--- config.mk ---
export PLATFORM = ihp-sg13g2
export DESIGN_NAME = datagram_uart_tx
export DESIGN_NICKNAME = d
export VERILOG_FILES = /design/src/rtl/datagram_uart_tx.sv
export SDC_FILE = /design/constraint.sdc
export NUM_CORES = 1
export LEC_CHECK = 0
export ABC_AREA = 1
export BUFFER_PORTS_ARGS = -buffer_cell sg13g2_buf_2
export CAP_MARGIN = 20
export CORE_MARGIN = 25
export CORE_UTILIZATION = 56
export DETAILED_ROUTE_END_ITERATION = 10
export PLACE_DENSITY = 0.85
export REMOVE_ABC_BUFFERS = 1
export SYNTH_ARGS = -nofsm -noshare
export SYNTH_HDL_FRONTEND = slang
export SYNTH_SLANG_ARGS = --single-unit
--- constraint.sdc ---
create_clock -name clk -period 1.8 [get_ports clk]
set_input_delay 0.36 -clock clk [delete_from_list [all_inputs] [get_ports clk]]
set_output_delay 0.36 -clock clk [all_outputs]
set_load 0.03 [all_outputs]
--- src/rtl/datagram_uart_tx.sv ---
// datagram_uart_tx: serialises one MSG_BITS-wide datagram as an 8N1 byte stream.
// The frame is a HEADER sync byte followed by the payload bytes, least significant
// byte first. Each byte is sent LSB first.
// Ports:
//   clk        system clock (rising edge)
//   rst        asynchronous active-low reset
//   datagram   payload, latched when a send is accepted
//   send       transmit request; accepted when ready is high
//   ready      a new send will be accepted (registered)
//   TxD        serial line, idle high (registered)
//   busy       frame in flight, always the complement of ready (registered)
//   frame_done one-cycle pulse in the cycle after the last stop bit (registered)
module datagram_uart_tx #(
    parameter int unsigned CLK_FREQ = 100_000_000,
    parameter int unsigned BAUD     = 9600,
    parameter int unsigned MSG_BITS = 32,
    parameter logic [7:0]  HEADER   = 8'hA5
) (
    input  logic                clk,
    input  logic                rst,
    input  logic [MSG_BITS-1:0] datagram,
    input  logic                send,
    output logic                ready,
    output logic                TxD,
    output logic                busy,
    output logic                frame_done
);

    localparam int unsigned CLKS_PER_BIT = CLK_FREQ / BAUD;
    localparam int unsigned NBYTES       = (MSG_BITS + 7) / 8;
    localparam int unsigned PAY_W        = NBYTES * 8;
    localparam int unsigned CNT_W        = $clog2(CLKS_PER_BIT);
    localparam int unsigned BYTE_W       = $clog2(NBYTES + 1);

    typedef enum logic [1:0] {
        S_IDLE  = 2'd0,
        S_START = 2'd1,
        S_DATA  = 2'd2,
        S_STOP  = 2'd3
    } state_e;

    state_e             state_q,   state_d;
    logic [CNT_W-1:0]   cnt_q,     cnt_d;
    logic [2:0]         bit_q,     bit_d;
    logic [BYTE_W-1:0]  byte_q,    byte_d;
    logic [7:0]         shreg_q,   shreg_d;
    logic [PAY_W-1:0]   payload_q, payload_d;
    logic               tx_q,      tx_d;
    logic               busy_q,    busy_d;
    logic               ready_q,   ready_d;
    logic               done_q,    done_d;
    logic               bit_end;

    assign bit_end = (cnt_q == CNT_W'(CLKS_PER_BIT - 1));

    // Next-state and registered-output logic.
    always_comb begin
        state_d   = state_q;
        cnt_d     = cnt_q;
        bit_d     = bit_q;
        byte_d    = byte_q;
        shreg_d   = shreg_q;
        payload_d = payload_q;
        tx_d      = tx_q;
        busy_d    = busy_q;
        ready_d   = ready_q;
        done_d    = 1'b0;

        unique case (state_q)
            S_IDLE: begin
                cnt_d = '0;
                if (send && ready_q) begin
                    payload_d = PAY_W'(datagram);
                    shreg_d   = HEADER;
                    byte_d    = '0;
                    state_d   = S_START;
                    tx_d      = 1'b0;
                    busy_d    = 1'b1;
                    ready_d   = 1'b0;
                end
            end
            S_START: begin
                cnt_d = bit_end ? '0 : cnt_q + CNT_W'(1);
                if (bit_end) begin
                    state_d = S_DATA;
                    bit_d   = 3'd0;
                    tx_d    = shreg_q[0];
                end
            end
            S_DATA: begin
                cnt_d = bit_end ? '0 : cnt_q + CNT_W'(1);
                if (bit_end) begin
                    if (bit_q == 3'd7) begin
                        state_d = S_STOP;
                        tx_d    = 1'b1;
                    end else begin
                        bit_d   = bit_q + 3'd1;
                        shreg_d = shreg_q >> 1;
                        // Present the next bit now so TxD changes on the boundary.
                        tx_d    = shreg_q[1];
                    end
                end
            end
            S_STOP: begin
                cnt_d = bit_end ? '0 : cnt_q + CNT_W'(1);
                if (bit_end) begin
                    if (byte_q < BYTE_W'(NBYTES)) begin
                        // Payload is consumed from the bottom, one byte per stop bit.
                        byte_d    = byte_q + BYTE_W'(1);
                        shreg_d   = payload_q[7:0];
                        payload_d = payload_q >> 8;
                        state_d   = S_START;
                        tx_d      = 1'b0;
                    end else begin
                        byte_d  = '0;
                        state_d = S_IDLE;
                        tx_d    = 1'b1;
                        busy_d  = 1'b0;
                        ready_d = 1'b1;
                        done_d  = 1'b1;
                    end
                end
            end
            default: begin
                state_d = S_IDLE;
            end
        endcase
    end

    // State and output registers.
    always_ff @(posedge clk or negedge rst) begin
        if (!rst) begin
            state_q   <= S_IDLE;
            cnt_q     <= '0;
            bit_q     <= '0;
            byte_q    <= '0;
            shreg_q   <= '0;
            payload_q <= '0;
            tx_q      <= 1'b1;
            busy_q    <= 1'b0;
            ready_q   <= 1'b1;
            done_q    <= 1'b0;
        end else begin
            state_q   <= state_d;
            cnt_q     <= cnt_d;
            bit_q     <= bit_d;
            byte_q    <= byte_d;
            shreg_q   <= shreg_d;
            payload_q <= payload_d;
            tx_q      <= tx_d;
            busy_q    <= busy_d;
            ready_q   <= ready_d;
            done_q    <= done_d;
        end
    end

    assign TxD        = tx_q;
    assign busy       = busy_q;
    assign ready      = ready_q;
    assign frame_done = done_q;

endmodule

==> results of run 1 <==
per-stage QoR:
stage,hold WS (ns),cell area [um^2],setup slack [ns],utilization
after floorplan,0.259,5540,-0.800,-
after global placement,0.269,6130,0.379,0.625
after detailed placement,0.281,6130,0.301,0.625
after CTS,0.198,6600,0.267,0.673
after global routing,0.192,6600,0.0583,0.673
final,0.209,6600,0.268,0.673
power breakdown:
part           internal [mW]  switching [mW]  total [mW]
Clock                  0.691           0.427        1.12
Sequential              2.62           0.170        2.79
Combinational          0.265           0.419       0.684
kinds of logic after synthesis:
group / synth area share
AND/OR/NAND/NOR: 0.223
AO/OA/AOI/OAI: 0.144
flip-flops: 0.571
buffers and inverters: 0.0599
XOR/XNOR: 0.00256
layout by cell type (no fill, tap or decap):
| master | Yosys | final |
|---|---|---|
| o21ai_1 | 77 | 77 |
| xor2_1 | 1 | 1 |
| nor4_1 | 2 | 2 |
| nor2_2 | 1 | 1 |
| nand2_1 | 60 | 60 |
| a21o_1 | 3 | 3 |
| nor2b_2 | 1 | 1 |
| a22oi_1 | 4 | 4 |
| nor2b_1 | 3 | 3 |
| a21oi_1 | 4 | 4 |
| dfrbpq_1 | 66 | 66 |
| buf_1 | 9 | 33 |
| nor3_2 | 3 | 3 |
| buf_4 | 3 | 1 |
| nand2_2 | 3 | 3 |
| buf_8 | 0 | 16 |
| nor3_1 | 18 | 18 |
| nand3_1 | 6 | 6 |
| nor2_1 | 22 | 22 |
| nand2b_1 | 29 | 29 |
| inv_1 | 39 | 53 |
| nand4_1 | 3 | 3 |
| buf_2 | 2 | 39 |
critical path: stages (launching register included):
cell      delay (ns)
dfrbpq_1        0.21
nand2_2         0.09
nor3_2          0.18
inv_1           0.07
nor3_1          0.17
a21oi_1         0.17
inv_1           0.07
nand2_1         0.07
buf_2           0.12
buf_1           0.15
o21ai_1         0.11
state kept, by name (all words and copies together), names as in the netlist:
signal,count
frame_done,1
shreg_q,8
payload_q,32
cnt_q,14
byte_q,3
busy,1
TxD,1
bit_q,3
state_q,2
ready,1
per-layer routing:
layer | GRT usage | wire length [um] | share of wire
Metal4 | 0.000619 | 200 | 0.021
Metal5 | 0 | 0 | 0
Metal3 | 0.0916 | 3970 | 0.41
Metal2 | 0.167 | 5440 | 0.57
cells in the mapped netlist:
master	instances	area, um^2
o21ai_1	77	699
buf_4	3	43.5
a21oi_1	4	36.3
buf_2	2	18.1
a22oi_1	4	43.4
buf_1	9	65.3
inv_1	39	212
nor2b_2	1	12.7
nor3_1	18	163
dfrbpq_1	66	3230
nand2_1	60	435
nor3_2	3	49.0
nand2_2	3	32.7
a21o_1	3	38.1
nand4_1	3	32.7
nand2b_1	29	263
nor2b_1	3	27.2
nand3_1	6	54.4
nor4_1	2	21.8
nor2_1	22	160
xor2_1	1	14.5
nor2_2	1	10.9
cell type report:
cell class / instances / share of cell area
sequential: 66 / 0.490
multi-input combinational: 240 / 0.317
timing repair buffer: 72 / 0.0899
clock buffer: 17 / 0.0594
inverter: 39 / 0.0322
clock inverter: 14 / 0.0115
how the worst min path moves through the flow:
stage / to / cells after the start / startpoint / slack (ns)
3_5_place_dp: shreg_q[6]$_DFFE_PN0P_ / 2 / shreg_q[6]$_DFFE_PN0P_ / 0.28
6_report: payload_q[26]$_DFFE_PN0P_ / 3 / datagram[26] / 0.21
3_3_place_gp: cnt_q[0]$_DFF_PN0_ / 1 / cnt_q[0]$_DFF_PN0_ / 0.27
2_1_floorplan: cnt_q[0]$_DFF_PN0_ / 1 / cnt_q[0]$_DFF_PN0_ / 0.26
5_1_grt: payload_q[29]$_DFFE_PN0P_ / 3 / datagram[29] / 0.19
4_1_cts: payload_q[29]$_DFFE_PN0P_ / 3 / datagram[29] / 0.20
==> results.md, run 1 <==
* Total power at around 4.6 mW
* First-pass GRT wire length at between 15000 and 20000 um
* H-Tree Depth at 4
* Post-Syn Area at between 0.005 and 0.006 mm^2
* Gp weighted congestion at slightly below 0.5
* Root Driver: buf_4
* Yosys reg bits at 66
* Hold WC Path Type: in2reg
* Routed Antenna Nets at 0
* Pins Over Slew Limit at 0
* Setup Total Neg Slack at 0 ns
* DP Cell Count at 417
* Post-Syn Instances at 359
* GRT Total Usage at 0.0626
* RR Startpoint: cnt_q[0]$_DFF_PN0_
* Setup crit start: cnt_q[0]$_DFF_PN0_
* Clock Latency Late Sink at approximately 0.33 ns
* Fmax achieved at around 650 MHz
* PwrDens at about 700 mW/mm^2
* Worst R2R Path Depth at 10
* Gr ovfl total at 0
* Clk sink count at between 60 and 70
* Final setup violating endpoints at 0
* Worst setup EP type: flip-flop
* Final net count at roughly 470
* TritonCTS clock tree: built
* Largest net degree at the start of global routing at 17
* Yosys cell types at 22
* RSZ-0062 raised after global routing: false
* Max-Cap Viols at 0
* Std cell rows at 26
* VDD IR max at approximately 8.5 mV
* Reg2Reg Setup Slack at 0.27 ns
* Cts hold-fix bufs at 0
* DRT iter0 DRCs at 150
* Postcts setup bufs at 0
* Total CTS buffers at 17
* Clock-pin transition on the worst setup and hold timing paths at ~0.030 ns
* Area Overhead vs Synth at 16.5%
* Reg area at between 0.003 and 0.004 mm^2
* Via count at around 2600
* Max Buffers Root-to-Sink at 2
* Proportion of layout cells with a drive suffix above 1 at 0.143
* Routed WL at 9620 um
* Final Hold Fails at 0
* Tap cells at 0
* Layout filler cell count at 478
* CP Capture Point: payload_q[13]$_DFFE_PN0P_
* Reg2reg end: payload_q[13]$_DFFE_PN0P_
* Core Area at ~0.0098 mm^2
* Initial core utilization at 0.577
* Ant diodes at 0
* I/O pins at 39
* Synth warnings at 1
* Final Non-Filler Cells at between 400 and 500
* DRT Pass-1 Iters at 4
* Vias per inst at around 5.8
* Worst-path maximum fanout at 8
* DP HPWL at approximately 7200 um
* Post-synthesis sequential area ratio at 0.571
* Die area at ~0.023 mm^2
* Avg WL per Cell at 21.5 um
* Least-Margin Pin Slew at between 0.2 and 0.25 ns
* Crit path time final at roughly 1.5 ns
* Area of the multi-input gates at approximately 0.0021 mm^2
* DRC at 0
* Post-cts sizing count at 0
* CP arrival at between 1.5 and 2 ns
* Chip Height at about 150 um
* Leakage power at approximately 240 nW
* Vias in the first global route at 2666
* Clock Skew at between 0.003 and 0.004 ns
* Worst setup SP type: flip-flop
* Max-fanout violation count at 1
* Failing checks: max-fanout violations
* Max-slew headroom at 0.906
* Crit Path Class: reg2reg
* Tcrit/Tclk final at 0.851
* Antenna violations before repair at 0
* Port bufs at 38
* Avg Cell Area, Syn at around 16 um^2
* Die width at ~150 um
* Status: finished with violations
* CP required at approximately 2 ns
Note: power is estimated with default switching activity, not from simulation.
==> run 2: changes to the inputs <==
Clock period 1.8 ns to 1.7 ns, I/O delays scaled along.
==> run 2 against run 1 <==
Compared with the run above: the run still ends with max-fanout violations unresolved; sequential power rose by 6%; final cell count up 0.67%; utilization rose by 0.28 points; largest cell class unchanged; critical endpoint is now cnt_q[13]$_DFF_PN0_; global-route usage hardly changed.
==> results.md, run 2 (same netlist as run 1, synthesis figures left out) <==
* Area Overhead vs Synth at 17.0% (was 16.5%)
* CP required at 1.91 ns (was 2.00 ns)
* DRT iter0 DRCs at 175 (was 150)
* Std cell rows at 26 (unchanged)
* Antenna violations before repair at 0 (unchanged)
* I/O pins at 39 (unchanged)
* Worst setup SP type: flip-flop (unchanged)
* Most frequent cells in the layout: o21ai_1, dfrbpq_1, nand2_1 (unchanged)
* GRT Total Usage at 0.0627 (was 0.0626)
* Routed WL at 9460 um (was 9620 um)
* DP Cell Count at 417 (unchanged)
* Least-Margin Pin Slew at 0.243 ns (was 0.237 ns)
* Hold slack at 0.181 ns (was 0.209 ns)
* Via count at 2647 (was 2591)
* Tcrit/Tclk final at 0.918 (was 0.851)
* Failing checks: max-fanout violations (unchanged)
* Port bufs at 38 (unchanged)
* Leakage power at 237 nW (was 240 nW)
* Max-fanout violation count at 1 (unchanged)
* Crit Path Class: reg2reg (unchanged)
* Worst setup margin at 0.139 ns (was 0.268 ns)
* Avg WL per Cell at 21.0 um (was 21.5 um)
* Area of the multi-input gates at 0.00210 mm^2 (was 0.00209 mm^2)
* Vias per inst at 5.87 (was 5.78)
* Final setup violating endpoints at 0 (unchanged)
* Routed Antenna Nets at 0 (unchanged)
* Status: finished with violations (unchanged)
* Max FFs per register at 32 (unchanged)
* Final net count at 474 (was 471)
* Max Buffers Root-to-Sink at 2 (unchanged)
* Clk sink count at 66 (unchanged)
* Clock Skew at 0.00241 ns (was 0.00350 ns)
* Root Driver: buf_4 (unchanged)
* Gr ovfl total at 0 (unchanged)
* Placed Area at 0.00613 mm^2 (unchanged)
* Die area at 0.0227 mm^2 (unchanged)
* Max-slew headroom at 0.903 (was 0.906)
* H-Tree Depth at 4 (unchanged)
* Final Non-Filler Cells at 451 (was 448)
* Vias in the first global route at 2621 (was 2666)
* Tap cells at 0 (unchanged)
* DR top layer: Metal4 (unchanged)
* Initial core utilization at 0.577 (unchanged)
* Top flop regs: payload_q: 32 flops, cnt_q: 14 flops, shreg_q: 8 flops (unchanged)
* VDD IR max at 5.77 mV (was 8.51 mV)
* Metal4 routed WL at 274 um (was 200 um)
* Final core utilization at 0.675 (was 0.673)
* Clock-pin transition on the worst setup and hold timing paths at 0.03 ns (about the same)
* Max-Cap Viols at 0 (unchanged)
* DRC at 0 (unchanged)
* DRT Pass-1 Iters at 4 (unchanged)
* Worst setup EP type: flip-flop (unchanged)
* Chip Height at 151 um (unchanged)
* Pins Over Slew Limit at 0 (unchanged)
* Proportion of layout cells with a drive suffix above 1 at 0.144 (was 0.143)
* Core Area at 0.00981 mm^2 (unchanged)
* Metal3 WL at 3950 um (was 3970 um)
* DP HPWL at 7190 um (was 7220 um)
* Hold WC Path Type: in2reg (unchanged)
* Fin area at 0.00663 mm^2 (was 0.00660 mm^2)
* Setup Total Neg Slack at 0 ns (unchanged)
* Ant diodes at 0 (unchanged)
* Total CTS buffers at 17 (unchanged)
* Largest net degree at the start of global routing at 17 (unchanged)
* Worst-path maximum fanout at 5 (was 8)
* Fmax achieved at 641 MHz (was 653 MHz)
* Final Hold Fails at 0 (unchanged)
* Layout filler cell count at 469 (was 478)
* Crit path time final at 1.56 ns (was 1.53 ns)
* TritonCTS clock tree: built (unchanged)
* Total power at 4.84 mW (was 4.59 mW)
* Cts hold-fix bufs at 0 (unchanged)
* Die width at 151 um (unchanged)
* First-pass GRT wire length at 15700 um (was 16000 um)
* Biggest register: payload_q (unchanged)
* Most common cell after layout, fill and taps aside: o21ai_1 (unchanged)
* Metal2 WL at 5240 um (was 5440 um)
* CP arrival at 1.78 ns (was 1.73 ns)
* Place WS at 0.181 ns (was 0.301 ns)
* Gp weighted congestion at 0.482 (was 0.496)
* PwrDens at 731 mW/mm^2 (was 696 mW/mm^2)
* Reg2Reg Setup Slack at 0.14 ns (was 0.27 ns)
* Reg area at 0.00323 mm^2 (unchanged)
* Clock Latency Late Sink at 0.33 ns (about the same)
run 2: changes by cell type in the layout (fill, tap and decap cells not counted):
cell / before / now
a21oi_1: 4 / 3
a21oi_2: 0 / 1
buf_1: 33 / 36
run 2: layout make-up:
| class | count | area share |
|---|---|---|
| Clock buffer | 17 | 0.0591 |
| Inverter | 39 | 0.0320 |
| Clock inverter | 14 | 0.0115 |
| Timing Repair Buffer | 75 | 0.0928 |
| Sequential cell | 66 | 0.488 |
| Multi-Input combinational cell | 240 | 0.317 |
run 2: report_power, final:
group          total (mW)  switching (mW)  internal (mW)
clock                1.17           0.439          0.733
sequential           2.95           0.173           2.77
combinational       0.722           0.444          0.278
run 2: what timing repair did:
item,4_1_cts,5_1_grt
gates resized for setup,0,1
endpoints found under the hold margin,0,0
setup buffers,0,3
setup endpoints to repair,0,22
run 2: worst paths after layout:
| kind | start | cells past startpoint | endpoint |
|---|---|---|---|
| worst max-delay path | cnt_q[0]$_DFF_PN0_ | 10 | cnt_q[13]$_DFF_PN0_ |
| worst min-delay path | datagram[24] | 3 | payload_q[24]$_DFFE_PN0P_ |
| worst max register to register | cnt_q[0]$_DFF_PN0_ | 10 | cnt_q[13]$_DFF_PN0_ |
| worst min register to register | cnt_q[0]$_DFF_PN0_ | 1 | cnt_q[0]$_DFF_PN0_ |
| max in group asynchronous | rst | 3 | TxD$_DFFE_PN1P_ |
| min in group asynchronous | rst | 1 | shreg_q[4]$_DFFE_PN0P_ |
run 2: critical path, cell delays in order, from the launching register on:
cell and delay [ns]:
dfrbpq_1 0.21, nand2_2 0.08, nor3_2 0.17, buf_1 0.13, nand3_1 0.14, nor3_2 0.15
nand3_1 0.18, nor3_2 0.17, nand2_2 0.08, nand2_2 0.04, nor2b_2 0.09
run 2: routing by layer:
| metal | GRT usage | vias up |
|---|---|---|
| Metal5 | 0 | - |
| Metal4 | 0.00124 | 0 |
| Metal3 | 0.0919 | 62 |
| Metal2 | 0.167 | 1183 |
| Metal1 | - | 1402 |
==> run 3: changes to the inputs <==
Settings changed: CORE_UTILIZATION 56 to 57, PLACE_DENSITY 0.85 to 0.86, SETUP_SLACK_MARGIN set to 0.15, SLEW_MARGIN set to 20.
==> run 3 against run 2 <==
Compared with the run above: the run still ends with max-fanout violations unresolved; sequential share of layout area decreased by 0.53 points; first-iteration DRC count increased by 6.3%; die area decreased by 1.2%; maximum frequency increased by 4.8%; critical path depth decreased by 1; register-to-register slack improved by 0.07 ns; via count increased by 1.4%; final cell count increased by 1.3%; routed wire length increased by 6.8%; global-route usage increased by 0.31 points; clock skew increased by 0.0022 ns; critical path type unchanged; critical endpoint unchanged.
==> results.md, run 3 (same netlist as run 1, synthesis figures left out) <==
* Final net count at 480 (was 474)
* Cts hold-fix bufs at 0 (unchanged)
* Total power at 4.88 mW (was 4.84 mW)
* Avg WL per Cell at 22.1 um (was 21.0 um)
* Routed Antenna Nets at 0 (unchanged)
* Die area at 0.0224 mm^2 (was 0.0227 mm^2)
* DRT iter0 DRCs at 186 (was 175)
* Final Non-Filler Cells at 457 (was 451)
* Clk sink count at 66 (unchanged)
* Initial core utilization at 0.606 (was 0.577)
* Int Pwr at 3.80 mW (was 3.79 mW)
* Tcrit/Tclk final at 0.876 (was 0.918)
* Max-slew headroom at 0.907 (was 0.903)
* Total CTS buffers at 17 (unchanged)
* Leakage power at 210 nW (was 237 nW)
* Worst-path maximum fanout at 5 (unchanged)
* Max-fanout violation count at 1 (unchanged)
* Reg2reg end: cnt_q[13]$_DFF_PN0_ (unchanged)
* Clock Skew at 0.00463 ns (was 0.00241 ns)
* I/O pins at 39 (unchanged)
* First-pass GRT wire length at 16400 um (was 15700 um)
* GRT Total Usage at 0.0657 (was 0.0627)
* Ant diodes at 0 (unchanged)
* DRC at 0 (unchanged)
* Hold WC Path Type: in2reg (unchanged)
* Failing checks: max-fanout violations (unchanged)
* Chip Height at 150 um (was 151 um)
* Switch share at 0.223 (was 0.218)
* Max-Cap Viols at 0 (unchanged)
* Gr ovfl total at 0 (unchanged)
* Std cell rows at 25 (was 26)
* Worst Min Path Start: datagram[27] (was datagram[24])
* Top flop regs: payload_q: 32 flops, cnt_q: 14 flops, shreg_q: 8 flops (unchanged)
* Crit Path Class: reg2reg (unchanged)
* VDD IR max at 11.3 mV (was 5.77 mV)
* Worst setup EP type: flip-flop (unchanged)
* Die width at 150 um (was 151 um)
* H-Tree Depth at 4 (unchanged)
* Largest net degree at the start of global routing at 17 (unchanged)
* Area Overhead vs Synth at 18.3% (was 17.0%)
* Status: finished with violations (unchanged)
* Biggest register: payload_q (unchanged)
* Fmax achieved at 671 MHz (was 641 MHz)
* Antenna violations before repair at 0 (unchanged)
* Clock power frac at 0.243 (was 0.242)
* CP required at 1.91 ns (about the same)
* Least-Margin Pin Slew at 0.233 ns (was 0.243 ns)
* Via count at 2685 (was 2647)
* Proportion of layout cells with a drive suffix above 1 at 0.164 (was 0.144)
* Crit path time final at 1.49 ns (was 1.56 ns)
* Root Driver: buf_4 (unchanged)
* Gp weighted congestion at 0.480 (was 0.482)
* Final setup violating endpoints at 0 (unchanged)
* RSZ-0062 raised after global routing: false
* Reg2Reg Setup Slack at 0.21 ns (was 0.14 ns)
* Hold depth at 3 (unchanged)
* Most common cell after layout, fill and taps aside: o21ai_1 (unchanged)
* Area of the multi-input gates at 0.00211 mm^2 (was 0.00210 mm^2)
* Metal4 Use GR at 0 (was 0.00124)
* TritonCTS clock tree: built (unchanged)
* Metal3 Usage GRT at 0.0955 (was 0.0919)
* Most frequent cells in the layout: o21ai_1, dfrbpq_1, nand2_1 (unchanged)
* Layout filler cell count at 418 (was 469)
* CP arrival at 1.70 ns (was 1.78 ns)
* Logic pwr share at 0.153 (was 0.149)
* PwrDens at 729 mW/mm^2 (was 731 mW/mm^2)
* Worst setup SP type: flip-flop (unchanged)
* DP Cell Count at 417 (unchanged)
* Core Area at 0.00934 mm^2 (was 0.00981 mm^2)
* Setup crit start: cnt_q[0]$_DFF_PN0_ (unchanged)
* Worst R2R Path Depth at 9 (was 10)
* Reg power frac at 0.604 (was 0.609)
* Clock-pin transition on the worst setup and hold timing paths at 0.03 ns (about the same)
* Tap cells at 0 (unchanged)
* DP HPWL at 7200 um (was 7190 um)
* Final Hold Fails at 0 (unchanged)
* Max Buffers Root-to-Sink at 2 (unchanged)
* Gr busiest metal: Metal2 (unchanged)
* Grt Metal2 use at 0.177 (was 0.167)
* Reg area at 0.00323 mm^2 (unchanged)
* DRT Pass-1 Iters at 4 (unchanged)
* Clock Latency Late Sink at 0.33 ns (about the same)
* Vias per inst at 5.88 (was 5.87)
* RR Startpoint: cnt_q[0]$_DFF_PN0_ (unchanged)
* Worst Hold Path EP: payload_q[27]$_DFFE_PN0P_ (was payload_q[24]$_DFFE_PN0P_)
* Pins Over Slew Limit at 0 (unchanged)
* Port bufs at 38 (unchanged)
* Vias in the first global route at 2683 (was 2621)
* Sw power at 1.09 mW (was 1.06 mW)
* Routed WL at 10100 um (was 9460 um)
* Max FFs per register at 32 (unchanged)
-- run 3: cell types whose count changed in the layout (fill, tap and decap cells not counted), sizes merged --
cell,change
buf,+6
-- run 3: final cells by class --
type | count | share of cell area
Clock buffer | 17 | 0.0585
Inverter | 39 | 0.0317
Timing Repair Buffer | 81 | 0.100
Sequential cell | 66 | 0.483
Multi-Input combinational cell | 240 | 0.315
Clock inverter | 14 | 0.0114
-- run 3: through the flow --
step | instance area, um^2 | hold slack [ns] | setup TNS, ns | util | worst slack [ns]
final | 6700 | 0.175 | 0 | 0.717 | 0.210
after global routing | 6700 | 0.147 | 0 | 0.717 | 0.126
after CTS | 6610 | 0.168 | 0 | 0.707 | 0.161
after detailed placement | 6130 | 0.277 | 0 | 0.657 | 0.185
after global placement | 6130 | 0.269 | 0 | 0.657 | 0.252
after floorplan | 5540 | 0.259 | -30.41 | - | -0.900
-- run 3: worst max path at each step --
stage	end	slack, ns
CTS	payload_q[17]$_DFFE_PN0P_	0.16
finish	cnt_q[13]$_DFF_PN0_	0.21
global route	cnt_q[13]$_DFF_PN0_	0.13
global placement	payload_q[10]$_DFFE_PN0P_	0.25
detailed placement	payload_q[4]$_DFFE_PN0P_	0.18
floorplan	payload_q[0]$_DFFE_PN0P_	-0.90
-- run 3: timing repair --
action | 4_1_cts | 5_1_grt
endpoints found under the setup margin | 1 | 32
gates resized for setup | 1 | 9
setup buffers | 0 | 9
gates cloned | 0 | 0
pin swaps | 0 | 5
-- run 3: layer usage --
layer	share of wire	routed length, um
Metal2	0.55	5510
Metal5	0	0
Metal4	0.039	397
Metal3	0.42	4190
-- run 3: critical path, cell delays in order (launching register included) --
cell and delay, ns:
dfrbpq_1 0.20, nand2_2 0.08, nor3_2 0.17, nand3_1 0.18, nor3_2 0.15, nand3_1 0.17
nor3_2 0.19, nand2_2 0.09, nand2_2 0.04, nor2b_2 0.11
-- run 3: power by group through the flow --
stage,clock (mW),combinational [mW],sequential (mW)
global route,1.28,0.855,2.98
detailed placement,0,0.714,2.96
CTS,1.19,0.731,2.95
finish,1.19,0.748,2.95
floorplan,0,0.478,2.92
global placement,0,0.677,2.95
